$ cat src/rtl/rock_controller.sv
// rtl/rock_controller.sv - cradle rocking controller driven by a stress-low indication
module rock_controller #(
    parameter int WINDOW       = 16,
    parameter int THRESH       = 12,
    parameter int CALM_WINDOWS = 4,
    parameter int START_LEVEL  = 4,
    parameter int HALF_MAX     = 12,
    parameter int SPEED_STEP   = 32
) (
    input  logic       clk,
    input  logic       r,
    input  logic       start,
    input  logic       stop,
    input  logic       tick,
    input  logic       stress_laag,
    output logic [7:0] motor_speed,
    output logic       motor_dir,
    output logic       rocking,
    output logic [2:0] level,
    output logic       calm
);

    localparam int WW = $clog2(WINDOW);
    localparam int LW = $clog2(WINDOW + 1);
    localparam int PW = $clog2(HALF_MAX);
    localparam int CW = $clog2(CALM_WINDOWS + 1);

    typedef enum logic [1:0] {IDLE, ROCK, STOPPING} state_t;

    state_t          state;
    logic [PW-1:0]   phase_cnt;
    logic [WW-1:0]   win_cnt;
    logic [LW-1:0]   low_cnt;
    logic [CW-1:0]   calm_cnt;
    logic [PW-1:0]   hp_last;
    logic [LW-1:0]   low_fin;
    logic            toggle;

    function automatic logic [7:0] speed_of(input logic [2:0] l);
        return 8'(int'(l) * SPEED_STEP);
    endfunction

    // Last phase value of the current half period; follows level immediately so a
    // shortened period is caught by the >= compare on the next tick.
    always_comb begin
        hp_last = PW'(HALF_MAX - 1 - int'(level));
        low_fin = low_cnt + LW'(stress_laag);
        toggle  = (phase_cnt >= hp_last);
    end

    always_ff @(posedge clk) begin
        if (!r) begin
            state       <= IDLE;
            level       <= 3'd0;
            motor_speed <= 8'd0;
            motor_dir   <= 1'b0;
            rocking     <= 1'b0;
            calm        <= 1'b0;
            phase_cnt   <= '0;
            win_cnt     <= '0;
            low_cnt     <= '0;
            calm_cnt    <= '0;
        end else begin
            calm <= 1'b0;
            case (state)
                IDLE: begin
                    if (start && !stop) begin
                        state       <= ROCK;
                        level       <= 3'(START_LEVEL);
                        motor_speed <= speed_of(3'(START_LEVEL));
                        motor_dir   <= 1'b0;
                        rocking     <= 1'b1;
                        phase_cnt   <= '0;
                        win_cnt     <= '0;
                        low_cnt     <= '0;
                        calm_cnt    <= '0;
                    end
                end
                ROCK, STOPPING: begin
                    if (stop || (state == STOPPING && tick && toggle)) begin
                        // Abort and clean finish share the return to idle; only the
                        // clean finish at a direction reversal reports calm.
                        state       <= IDLE;
                        level       <= 3'd0;
                        motor_speed <= 8'd0;
                        motor_dir   <= 1'b0;
                        rocking     <= 1'b0;
                        calm        <= !stop;
                        phase_cnt   <= '0;
                        win_cnt     <= '0;
                        low_cnt     <= '0;
                        calm_cnt    <= '0;
                    end else if (tick) begin
                        if (toggle) begin
                            motor_dir <= ~motor_dir;
                            phase_cnt <= '0;
                        end else begin
                            phase_cnt <= phase_cnt + PW'(1);
                        end
                        if (state == ROCK) begin
                            if (win_cnt == WW'(WINDOW - 1)) begin
                                win_cnt <= '0;
                                low_cnt <= '0;
                                if (low_fin >= LW'(THRESH)) begin
                                    if (level > 3'd1) begin
                                        level       <= level - 3'd1;
                                        motor_speed <= speed_of(level - 3'd1);
                                        calm_cnt    <= '0;
                                    end else begin
                                        calm_cnt <= calm_cnt + CW'(1);
                                        if (calm_cnt + CW'(1) == CW'(CALM_WINDOWS))
                                            state <= STOPPING;
                                    end
                                end else begin
                                    if (level < 3'd7) begin
                                        level       <= level + 3'd1;
                                        motor_speed <= speed_of(level + 3'd1);
                                    end
                                    calm_cnt <= '0;
                                end
                            end else begin
                                win_cnt <= win_cnt + WW'(1);
                                low_cnt <= low_fin;
                            end
                        end
                    end
                end
                default: state <= IDLE;
            endcase
        end
    end

endmodule

$ cat config.mk
export PLATFORM = ihp-sg13g2
export DESIGN_NAME = rock_controller
export DESIGN_NICKNAME = d
export VERILOG_FILES = /design/src/rtl/rock_controller.sv
export SDC_FILE = /design/constraint.sdc
export NUM_CORES = 1
export LEC_CHECK = 0
export BUFFER_PORTS_ARGS = -buffer_cell sg13g2_buf_2
export CORE_MARGIN = 35
export CORE_UTILIZATION = 50
export CTS_CLUSTER_SIZE = 6
export DETAILED_ROUTE_END_ITERATION = 10
export PLACE_DENSITY = 0.71
export SYNTH_ARGS = -nofsm -noshare
export SYNTH_HDL_FRONTEND = slang
export SYNTH_SLANG_ARGS = --single-unit
$ cat constraint.sdc
create_clock -name clk -period 3.7 [get_ports clk]
set_clock_uncertainty 0.2 [all_clocks]
set_input_delay 0.555 -clock clk [delete_from_list [all_inputs] [get_ports clk]]
set_output_delay 0.555 -clock clk [all_outputs]
set_load 0.02 [all_outputs]
Word level (Yosys, flattened, before mapping)

Cells that the tools add are included.

Word-level logic and storage cells: 112
ROM bits: 0
Latch bits: 0
Memories: 0
Memory bits (writable): 0
Bits in registers: 32
Input bits: 6
Output and inout bits: 14

$add $sub $neg: 7
Divide/modulo/power cells: 0
Reduce and logical (&&, ||, !) cells: 16
Equal/unequal tests: 15
Multiply operators: 0
Muxes and demuxes: 59
Shifts and indexed selects: 0
Magnitude comparators: 4
Bitwise gates (word level): 1

Operators by type and width:

| kind                                                 | count |
|---|---|
| two-way mux 8 bit                                    | 8 |
| two-way mux 3 bit                                    | 15 |
| two-way mux 4 bit                                    | 8 |
| two-way mux 5 bit                                    | 5 |
| inequality test 3 bit (second input constant)        | 7 |
| two-way mux 2 bit                                    | 8 |
| case mux 4 bit (2 select lines)                      | 2 |
| case mux 8 bit (2 select lines)                      | 1 |
| AND reduction 7 bit                                  | 2 |
| case mux 3 bit (2 select lines)                      | 2 |
| case mux 5 bit (2 select lines)                      | 1 |
| AND reduction 3 bit                                  | 3 |
| adder 4 x 1 -> 4 bit (second input constant)         | 2 |
| inequality test 4 bit (second input constant)        | 2 |
| AND reduction 4 bit                                  | 2 |
| adder 3 x 1 -> 3 bit (second input constant)         | 2 |
| two-way mux 1 bit                                    | 6 |
| adder 5 x 1 -> 5 bit                                 | 1 |
| >= comparator 5 x 4 -> 1 bit (second input constant) | 1 |
| AND reduction 5 bit                                  | 1 |
| == test 4 bit (second input constant)                | 1 |
| >= comparator 4 bit                                  | 1 |
| inequality test 2 bit (second input constant)        | 2 |
| case mux 1 bit (2 select lines)                      | 2 |
| 15 further kinds                                     | 17 |

Longest topological paths before layout

Gate-level depths: netlist of the first run.

Depth in word-level cells: 10
Gate-level depth with buffers: 9
Mapped depth without buffers: 6

Worst setup path before layout of the first run

OpenSTA, ideal clock, no wires.

Path type: input -> register
From: in stress_laag
To: reg calm_cnt[1]
Setup slack: 2040 ps
Buffers on the path: 0
Cell stages on the path: 6
Data arrival time: 1334 ps
Required time: 3374 ps
Library setup time: 126 ps
Path through: nand4_1 > a22oi_1 > nand2_2 > nor3_2 > nand4_1 > a21oi_1

Longest elaborated chain between the ends: 8

Ends and longest elaborated chain:

| what                            | line | source |
|---|---|---|
| start: declaration              | 15   | `input logic stress_laag,` |
| adder 5 x 1 -> 5 bit            | 47   | `low_fin = low_cnt + LW'(stress_laag);` |
| >= comparator 5 x 4 -> 1 bit    | 104  | `if (low_fin >= LW'(THRESH)) begin` |
| two-way mux 3 bit               | 104  |  |
| two-way mux 3 bit               | 101  | `if (win_cnt == WW'(WINDOW - 1)) begin` |
| two-way mux 3 bit               | 100  | `if (state == ROCK) begin` |
| two-way mux 3 bit               | 93   | `end else if (tick) begin` |
| two-way mux 3 bit               | 80   | `if (stop \|\| (state == STOPPING && tick && toggle)) begin` |
| case mux 3 bit (2 select lines) | 65   | `case (state)` |
| end signal: assignment          | 110  | `calm_cnt <= calm_cnt + CW'(1);` |
| end: declaration                | 34   | `logic [CW-1:0] calm_cnt;` |

Every way passes these cells. The select of a mux whose other input is x is not followed.
A chain may end at the register's enable or synchronous reset.

==> results of run 1 <==
synth_stat cells, types with 2 or more instances:
| library cell | n |
|---|---|
| mux2_2 | 2 |
| nand3b_1 | 4 |
| buf_1 | 11 |
| nor2b_1 | 8 |
| a21o_1 | 4 |
| nor4_1 | 2 |
| and3_1 | 3 |
| inv_1 | 9 |
| a22oi_1 | 4 |
| o21ai_1 | 12 |
| nand3_1 | 14 |
| and2_1 | 9 |
| xor2_1 | 3 |
| xnor2_1 | 6 |
| nand2_1 | 16 |
| nand2_2 | 2 |
| a21oi_1 | 18 |
| nand4_1 | 9 |
| nor2_1 | 16 |
| buf_4 | 2 |
| dfrbpq_1 | 24 |
| nor3_1 | 7 |
| nand2b_1 | 3 |
where the power goes:
group | internal, uW | total (uW) | switching (uW)
registers | 355 | 359 | 3.37
clock network | 49.8 | 102 | 52.1
logic | 13.0 | 39.6 | 26.6
cell families (layout without fill, tap and decap cells):
logic type | after synthesis | after routing | share of synthesized area, %
buffers and inverters | 24 | 34 | 6.592
XOR/XNOR | 9 | 9 | 4.520
flip-flops | 24 | 24 | 40.68
AND/OR/NAND/NOR | 100 | 100 | 32.02
AO/OA/AOI/OAI | 40 | 40 | 13.68
other | 2 | 29 | 0.5022
multiplexers | 3 | 3 | 2.009
area by class of cell:
type                       instances  area (um2)  area share [%]
clock buffer                       5       72.58           2.277
inverter                           9       48.99           1.537
multi-input combinational        152        1510           47.35
sequential                        24        1176           36.88
tie                               29       210.5           6.602
timing repair buffer              20       170.6           5.350
registers in the layout, indices dropped and copies added, names as in the netlist:
name / flops
low_cnt: 5
phase_cnt: 4
win_cnt: 4
calm_cnt: 3
motor_speed: 3
state: 2
calm: 1
motor_dir: 1
rocking: 1
worst min-delay path by stage:
stage,startpoint,to,cells after the start
detailed placement,calm_cnt[2]$_SDFFE_PN0P_,calm_cnt[2]$_SDFFE_PN0P_,2
global placement,rocking$_SDFFE_PN0P_,rocking$_SDFFE_PN0P_,2
finish,calm_cnt[2]$_SDFFE_PN0P_,calm_cnt[2]$_SDFFE_PN0P_,2
global route,calm_cnt[2]$_SDFFE_PN0P_,calm_cnt[2]$_SDFFE_PN0P_,2
CTS,calm_cnt[2]$_SDFFE_PN0P_,calm_cnt[2]$_SDFFE_PN0P_,2
floorplan,calm_cnt[2]$_SDFFE_PN0P_,calm_cnt[2]$_SDFFE_PN0P_,2
critical path, stage by stage (launching register included):
cell      delay [ps]
dfrbpq_1         220
buf_1            170
a21o_1           140
nand3_1          120
a21o_1           190
buf_1            150
a21oi_1          210
nand4_1          180
nand3_1           80
routing by layer:
layer | track usage [%] | up-vias | share of wire (%)
Metal1 | - | 756 | -
Metal2 | 8.088 | 654 | 51
Metal3 | 5.559 | 45 | 45
Metal4 | 0 | 0 | 4.2
Metal5 | 0 | - | 0
stage by stage:
| step | hold WS [ps] | power, uW | instances | util (%) | area (um2) |
|---|---|---|---|---|---|
| floorplan | 83.56 | 393.9 | 229 | - | 3086 |
| global placement | 110.5 | 400.9 | 234 | 57.20 | 3115 |
| detailed placement | 110.0 | 401.7 | 234 | 57.20 | 3115 |
| CTS | 131.2 | 503.6 | 239 | 58.53 | 3188 |
| global route | 158.5 | 517.1 | 239 | 58.53 | 3188 |
| finish | 128.3 | 500.4 | 239 | 58.53 | 3188 |
==> results_dict.tcl, run 1 <==
set metrics [dict create \
    status "finished, final reports clean" \
    final_cell_mix "dfrbpq_1 (24), tiehi (24), a21oi_1 (18)" \
    worst-setup-path-type "reg2reg" \
    final.min_clock_period_ps 1773 \
    cts-root-buf "buf_4" \
    synth_flop_cell "dfrbpq_1" \
    routed_wl_um 5208 \
    area_growth_pct 10.30 \
    yosys_warnings 1 \
    synth.area.top_cells "dfrbpq_1 (41%), a21oi_1 (5.7%), nand3_1 (4.4%), nand2_1 (4.0%), nor2_1 (4.0%)" \
    htreeDepth 2 \
    synth-seq-cells 24 \
    fillerInstances 296 \
    max-vdd-ir-drop_mv 1.819 \
    netlist-cell-type-count 37 \
    cts_sinks 24 \
    nets 247 \
    dp_hpwl_um 4216 \
    dr.pass1.iters 4 \
    worst_pin_slew_ps 301.3 \
    leakage_uw 0.1529 \
    rsz0062_at_grt "false" \
    via_per_inst 6.088 \
    powerDensity_nw_per_um2 157.0 \
    cts_buffers 5 \
    drt_first_iter_violations 94 \
    tns_ps 0 \
    fin_ws_ps 1927 \
    postCtsSetupBuffers 0 \
    cp-startpoint "motor_speed[7]$_SDFFE_PN0P_" \
    die_w_um 146.0 \
    first_global_vias 1415 \
    grt_pass1_wl_um 8424 \
    die_h_um 146.0 \
    cts-resized-gates 0 \
    end_kind "flop" \
    avgSynthCellArea_um2 14.31 \
    place_ws_ps 1797 \
    fmaxAchievable_mhz 564.0 \
    antenna_found_initial 0 \
    hold_buffers 0 \
    critPathMaxFanout 8 \
    worstPathRequired_ps 3570 \
    syn-instance-count 202 \
    yosysSeqAreaShare_pct 40.68 \
    min_path_type "reg2reg" \
    rows 19 \
    rrSetupSlack_ps 1930 \
    finalHoldViolations 0 \
    r2r-end "win_cnt[2]$_SDFFE_PN0P_" \
    critPathArrivalTime_ps 1640 \
    wl_metal2_um 2663 \
    period_share_pct 47.92 \
    taps 0 \
    worstSetupStartpointType "flop" \
    drc 0 \
    globalplace.congestion 0.4972 \
    die-area_um2 21320 \
    drive_above_1_share_pct 11.30 \
    io_pins 20 \
    ant_nets 0 \
    slew_violations 0 \
    routedWlPerCell_um 21.79 \
    reg2reg_depth 8 \
    cp-endpoint "win_cnt[2]$_SDFFE_PN0P_" \
    diodes 0 \
    core-area_um2 5447 \
    cts_tree "built" \
    r2r_start "motor_speed[7]$_SDFFE_PN0P_" \
    synth_largest_area_cell "dfrbpq_1" \
    synth_top_area_share_pct 40.68 \
    start_util_pct 53.06 \
    overflow 0 \
    clk_pin_slew_ps 40 \
    drv_cap 0 \
    worstSkewPairLatency_ps 190 \
    setup_violations 0 \
    synthesis.area_um2 2890 \
    clock_path_buffers 2 \
    vias 1455 \
    grt.total_usage_pct 3.350 \
    io_buffers 14 \
    max-slew-margin-rel_pct 87.98 \
    route.metal4.wl_um 218 \
    wl_metal3_um 2326 \
    fanout_violations 0 \
    grt_max_degree 9 \
]
Power figures use the tool's default switching activity.
==> inputs of run 2 (changes only) <==
Clock period 3.7 ns to 1.8 ns, I/O delays scaled along.
==> run 2 against run 1 <==
Compared with the run above: clock power up 110%; sequential share of layout area fell by 0.084 points; utilization rose by 0.13 points; cell count rose by 0.42%; global-route usage is 0.059 points higher; non-clock buffer count increased by 1; critical path type unchanged; largest cell class unchanged; highest routed layer is now Metal5.
==> results_dict.tcl, run 2 (synthesized netlist as in run 1, its figures left out) <==
set metrics [dict create \
    ant_nets 0 \
    start_util_pct 53.06 \
    rsz0062_at_grt "false" \
    cts_buffers 5 \
    routedWlPerCell_um 22.43 \
    cts_tree "built" \
    rows 19 \
    final_cell_mix "dfrbpq_1 (24), tiehi (24), a21oi_1 (18)" \
    path_buf_inv 1 \
    routed_wl_um 5383 \
    worst-setup-path-type "reg2reg" \
    cts_sinks 24 \
    antenna_found_initial 0 \
    critPathMaxFanout 7 \
    io_buffers 14 \
    max-slew-margin-rel_pct 88.22 \
    max-vdd-ir-drop_mv 2.060 \
    drc 0 \
    rrSetupSlack_ps 210 \
    p_int_uw 859.5 \
    powerDensity_nw_per_um2 324.3 \
    route.metal4.wl_um 216 \
    vias 1462 \
    nets 248 \
    tns_ps 0 \
    cts-resized-gates 0 \
    regMostFlops "low_cnt" \
    largest_register_ffs 5 \
    dp_hpwl_um 4340 \
    clk_pin_slew_ps 50 \
    drt_first_iter_violations 99 \
    diodes 0 \
    worst_pin_slew_ps 295.3 \
    cp_top_family "compound AO/OA/AOI/OAI gates" \
    dr.pass1.iters 4 \
    finalHoldViolations 0 \
    taps 0 \
    die_w_um 146.0 \
    cts-root-buf "buf_4" \
    wl_metal2_um 2770 \
    slew_violations 0 \
    drive_above_1_share_pct 11.25 \
    place_ws_ps 200.8 \
    overflow 0 \
    die_h_um 146.0 \
    worstSkewPairLatency_ps 190 \
    io_pins 20 \
    holdWs_ps 54.28 \
    largest_registers "low_cnt (5), phase_cnt (4), win_cnt (4)" \
    grt_pass1_wl_um 8553 \
    min_path_type "in2reg" \
    end_kind "flop" \
    design_area_um2 3195 \
    p_switching_uw 176.4 \
    setup_violations 0 \
    critPathArrivalTime_ps 1460 \
    fmaxAchievable_mhz 628.3 \
    via_per_inst 6.092 \
    wl_metal3_um 2369 \
    drv_cap 0 \
    grt_max_degree 9 \
    worstPathRequired_ps 1670 \
    period_share_pct 88.43 \
    fanout_violations 0 \
    die-area_um2 21320 \
    critPathMaxStageDelay_ps 250 \
    hold_buffers 0 \
    leakage_uw 0.1503 \
    grt.total_usage_pct 3.410 \
    final.min_clock_period_ps 1592 \
    area_growth_pct 10.55 \
    first_global_vias 1464 \
    htreeDepth 2 \
    p_clk_share_pct 20.8 \
    fin_ws_ps 208.3 \
    status "finished, final reports clean" \
    dpl_cell_area_um2 3123 \
    cpMaxStageDelayCell "a21o_1" \
    combPwrFrac_pct 7.9 \
    path_cells "o21ai_1 -> a21o_1 -> buf_1 -> and2_1 -> nand2_2 -> a21oi_1" \
    clock_path_buffers 2 \
    fillerInstances 303 \
    finalPower_uw 1036 \
    globalplace.congestion 0.4961 \
    power.switching_fraction_pct 17.03 \
    core-area_um2 5447 \
    p_seq_share_pct 71.2 \
    worstSetupStartpointType "flop" \
    postCtsSetupBuffers 0 \
]
[run 2: changes by cell type in the layout (fill, tap and decap cells not counted), sizes merged]
cell	change
buf	+1
[run 2: through the flow]
step	instances	util [%]
after floorplan	229	-
after global placement	235	57.33
after detailed placement	235	57.33
after CTS	240	58.66
after global routing	240	58.66
final	240	58.66
[run 2: area by class of cell]
cell class	count	area, um2	area share [%]
clock buffer	5	72.58	2.271
multi-input combinational	152	1510	47.25
tie	29	210.5	6.587
timing repair buffer	21	177.8	5.565
inverter	9	48.99	1.533
sequential	24	1176	36.80
[run 2: final timing paths]
check | start | endpoint | cells after the start
worst max-delay path | motor_speed[7]$_SDFFE_PN0P_ | low_cnt[2]$_SDFFE_PN0P_ | 6
worst min-delay path | r | motor_dir$_SDFFE_PN0P_ | 2
worst max register to register | motor_speed[7]$_SDFFE_PN0P_ | low_cnt[2]$_SDFFE_PN0P_ | 6
worst min register to register | phase_cnt[3]$_SDFFE_PN0P_ | phase_cnt[3]$_SDFFE_PN0P_ | 2
[run 2: worst register-to-register path: stages, from the launching register on]
cell and delay [ps]:
dfrbpq_1 240, o21ai_1 220, a21o_1 250, buf_1 140, and2_1 190, nand2_2 140
a21oi_1 90
[run 2: power groups by stage]
stage	clock [uW]	combinational (uW)	sequential, uW
3_3_place_gp	0	77.1	747
4_1_cts	224	80.0	738
3_5_place_dp	0	79.6	748
5_1_grt	238	90.8	738
2_1_floorplan	0	62.4	747
6_report	216	82.2	738
[run 2: metal layers]
metal	GRT usage, %	part of all wire, %	vias up
Metal4	0.02042	4.0	2
Metal1	-	-	762
Metal5	0	0.50	-
Metal2	8.476	51	656
Metal3	5.445	44	42
==> inputs of run 3 (changes only) <==
Settings changed: MAX_ROUTING_LAYER from default to Metal4.
==> run 3 against run 2 <==
Compared with the run above: combinational power hardly changed; first-iteration DRC count decreased by 17%; setup slack improved by 9.6 ps; clock-buffer cell count unchanged; clock power is essentially flat; register-to-register slack is essentially flat; routed wire length down 0.15%; utilization is the same; critical path depth rose by 1; global-route usage is 1.3 points higher; flip-flop and latch count unchanged; sequential share of layout area is the same.
==> results_dict.tcl, run 3 (synthesized netlist as in run 1, its figures left out) <==
set metrics [dict create \
    status "finished, final reports clean" \
    vias 1468 \
    r2r_start "motor_speed[5]$_SDFFE_PN0P_" \
    setup_violations 0 \
    overflow 0 \
    dp.cells 235 \
    cts_tree "built" \
    die_h_um 146.0 \
    worstSetupStartpointType "flop" \
    routed_wl_um 5375 \
    cpMaxStageDelayCell "dfrbpq_1" \
    critPathArrivalTime_ps 1450 \
    diodes 0 \
    regMostFlops "low_cnt" \
    antenna_found_initial 0 \
    fmaxAchievable_mhz 632.1 \
    wl_metal2_um 2826 \
    finalHoldViolations 0 \
    die_w_um 146.0 \
    stdcell_count 240 \
    drive_above_1_share_pct 11.25 \
    largest_registers "low_cnt (5), phase_cnt (4), win_cnt (4)" \
    dr.pass1.iters 4 \
    critPathMaxStageDelay_ps 230 \
    period_share_pct 87.90 \
    end_kind "flop" \
    cts-root-buf "buf_4" \
    fillerInstances 303 \
    core-area_um2 5447 \
    critPathMaxFanout 7 \
    critPathMostFrequentCell "a21o_1" \
    max-slew-margin-rel_pct 87.93 \
    fanout_violations 0 \
    route.metal4.wl_um 179 \
    grt_max_degree 9 \
    drc 0 \
    path_cells "nor2_1 -> a21o_1 -> a21o_1 -> buf_1 -> and2_1 -> nand2_2 -> a21oi_1" \
    rows 19 \
    drv_cap 0 \
    dp_hpwl_um 4340 \
    rsz0062_at_grt "false" \
    clock_path_buffers 2 \
    grt.total_usage_pct 4.722 \
    cts-resized-gates 0 \
    final.min_clock_period_ps 1582 \
    worst-setup-path-type "reg2reg" \
    grt_pass1_wl_um 8589 \
    first_global_vias 1464 \
    io_buffers 14 \
    worstSkewPairLatency_ps 190 \
    powerDensity_nw_per_um2 323.8 \
    cts_sinks 24 \
    hold_buffers 0 \
    clk_pin_slew_ps 50 \
    tns_ps 0 \
    worstPathRequired_ps 1670 \
    nets 248 \
    ant_nets 0 \
    start_util_pct 53.06 \
    highest_layer "Metal4" \
    worst_pin_slew_ps 302.7 \
    routedWlPerCell_um 22.40 \
    final_cell_mix "dfrbpq_1 (24), tiehi (24), a21oi_1 (18)" \
    cts_buffers 5 \
    min_path_type "in2reg" \
    max-vdd-ir-drop_mv 2.055 \
    globalplace.congestion 0.6141 \
    dpl_cell_area_um2 3123 \
    htreeDepth 2 \
    via_per_inst 6.117 \
    wl_metal3_um 2369 \
    cp-startpoint "motor_speed[5]$_SDFFE_PN0P_" \
    design_area_um2 3195 \
    largest_register_ffs 5 \
    hp-start "r" \
    postCtsSetupBuffers 0 \
    slew_violations 0 \
    leakage_uw 0.1503 \
    die-area_um2 21320 \
    taps 0 \
    io_pins 20 \
    area_growth_pct 10.55 \
    drt_first_iter_violations 82 \
]
run 3: cell counts in the layout (fill, tap and decap cells not counted):
No cell type changed its count.
run 3: layout make-up:
type,instances,area [um2],area share [%]
Clock buffer,5,72.58,2.271
Inverter,9,48.99,1.533
Multi-Input combinational cell,152,1510,47.25
Tie cell,29,210.5,6.587
Sequential cell,24,1176,36.80
Timing Repair Buffer,21,177.8,5.565
run 3: per-stage QoR:
| stage | hold WS, ps | utilization [%] | total power [uW] | worst slack (ps) |
|---|---|---|---|---|
| floorplan | 83.56 | - | 809.6 | 378.2 |
| global placement | 110.8 | 57.33 | 824.2 | 245.0 |
| detailed placement | 121.1 | 57.33 | 827.1 | 200.8 |
| CTS | 51.31 | 58.66 | 1042 | 206.5 |
| global route | 52.44 | 58.66 | 1067 | 70.10 |
| finish | 53.81 | 58.66 | 1035 | 217.9 |
run 3: critical path, delay by kind of cell, from the launching register on:
family,cells,cell delay [ps]
AO/OA/AOI/OAI,3,450
buffers and inverters,1,140
flip-flops,1,230
AND/OR/NAND/NOR,3,440
run 3: metal layers:
layer,vias to the layer above,GRT usage [%]
Metal4,0,0.02042
Metal2,664,8.538
Metal3,41,5.429
Metal5,-,-
Metal1,763,-
run 3: report_power, final:
part | switching, uW | internal (uW)
clock | 112 | 102
combinational | 55.2 | 26.7
sequential | 7.69 | 730
run 3: final timing paths:
check,to,slack [ps],cells after the start
max,low_cnt[2]$_SDFFE_PN0P_,220,7
min,motor_dir$_SDFFE_PN0P_,50,2
min reg2reg,phase_cnt[3]$_SDFFE_PN0P_,130,2
max reg2reg,low_cnt[2]$_SDFFE_PN0P_,220,7
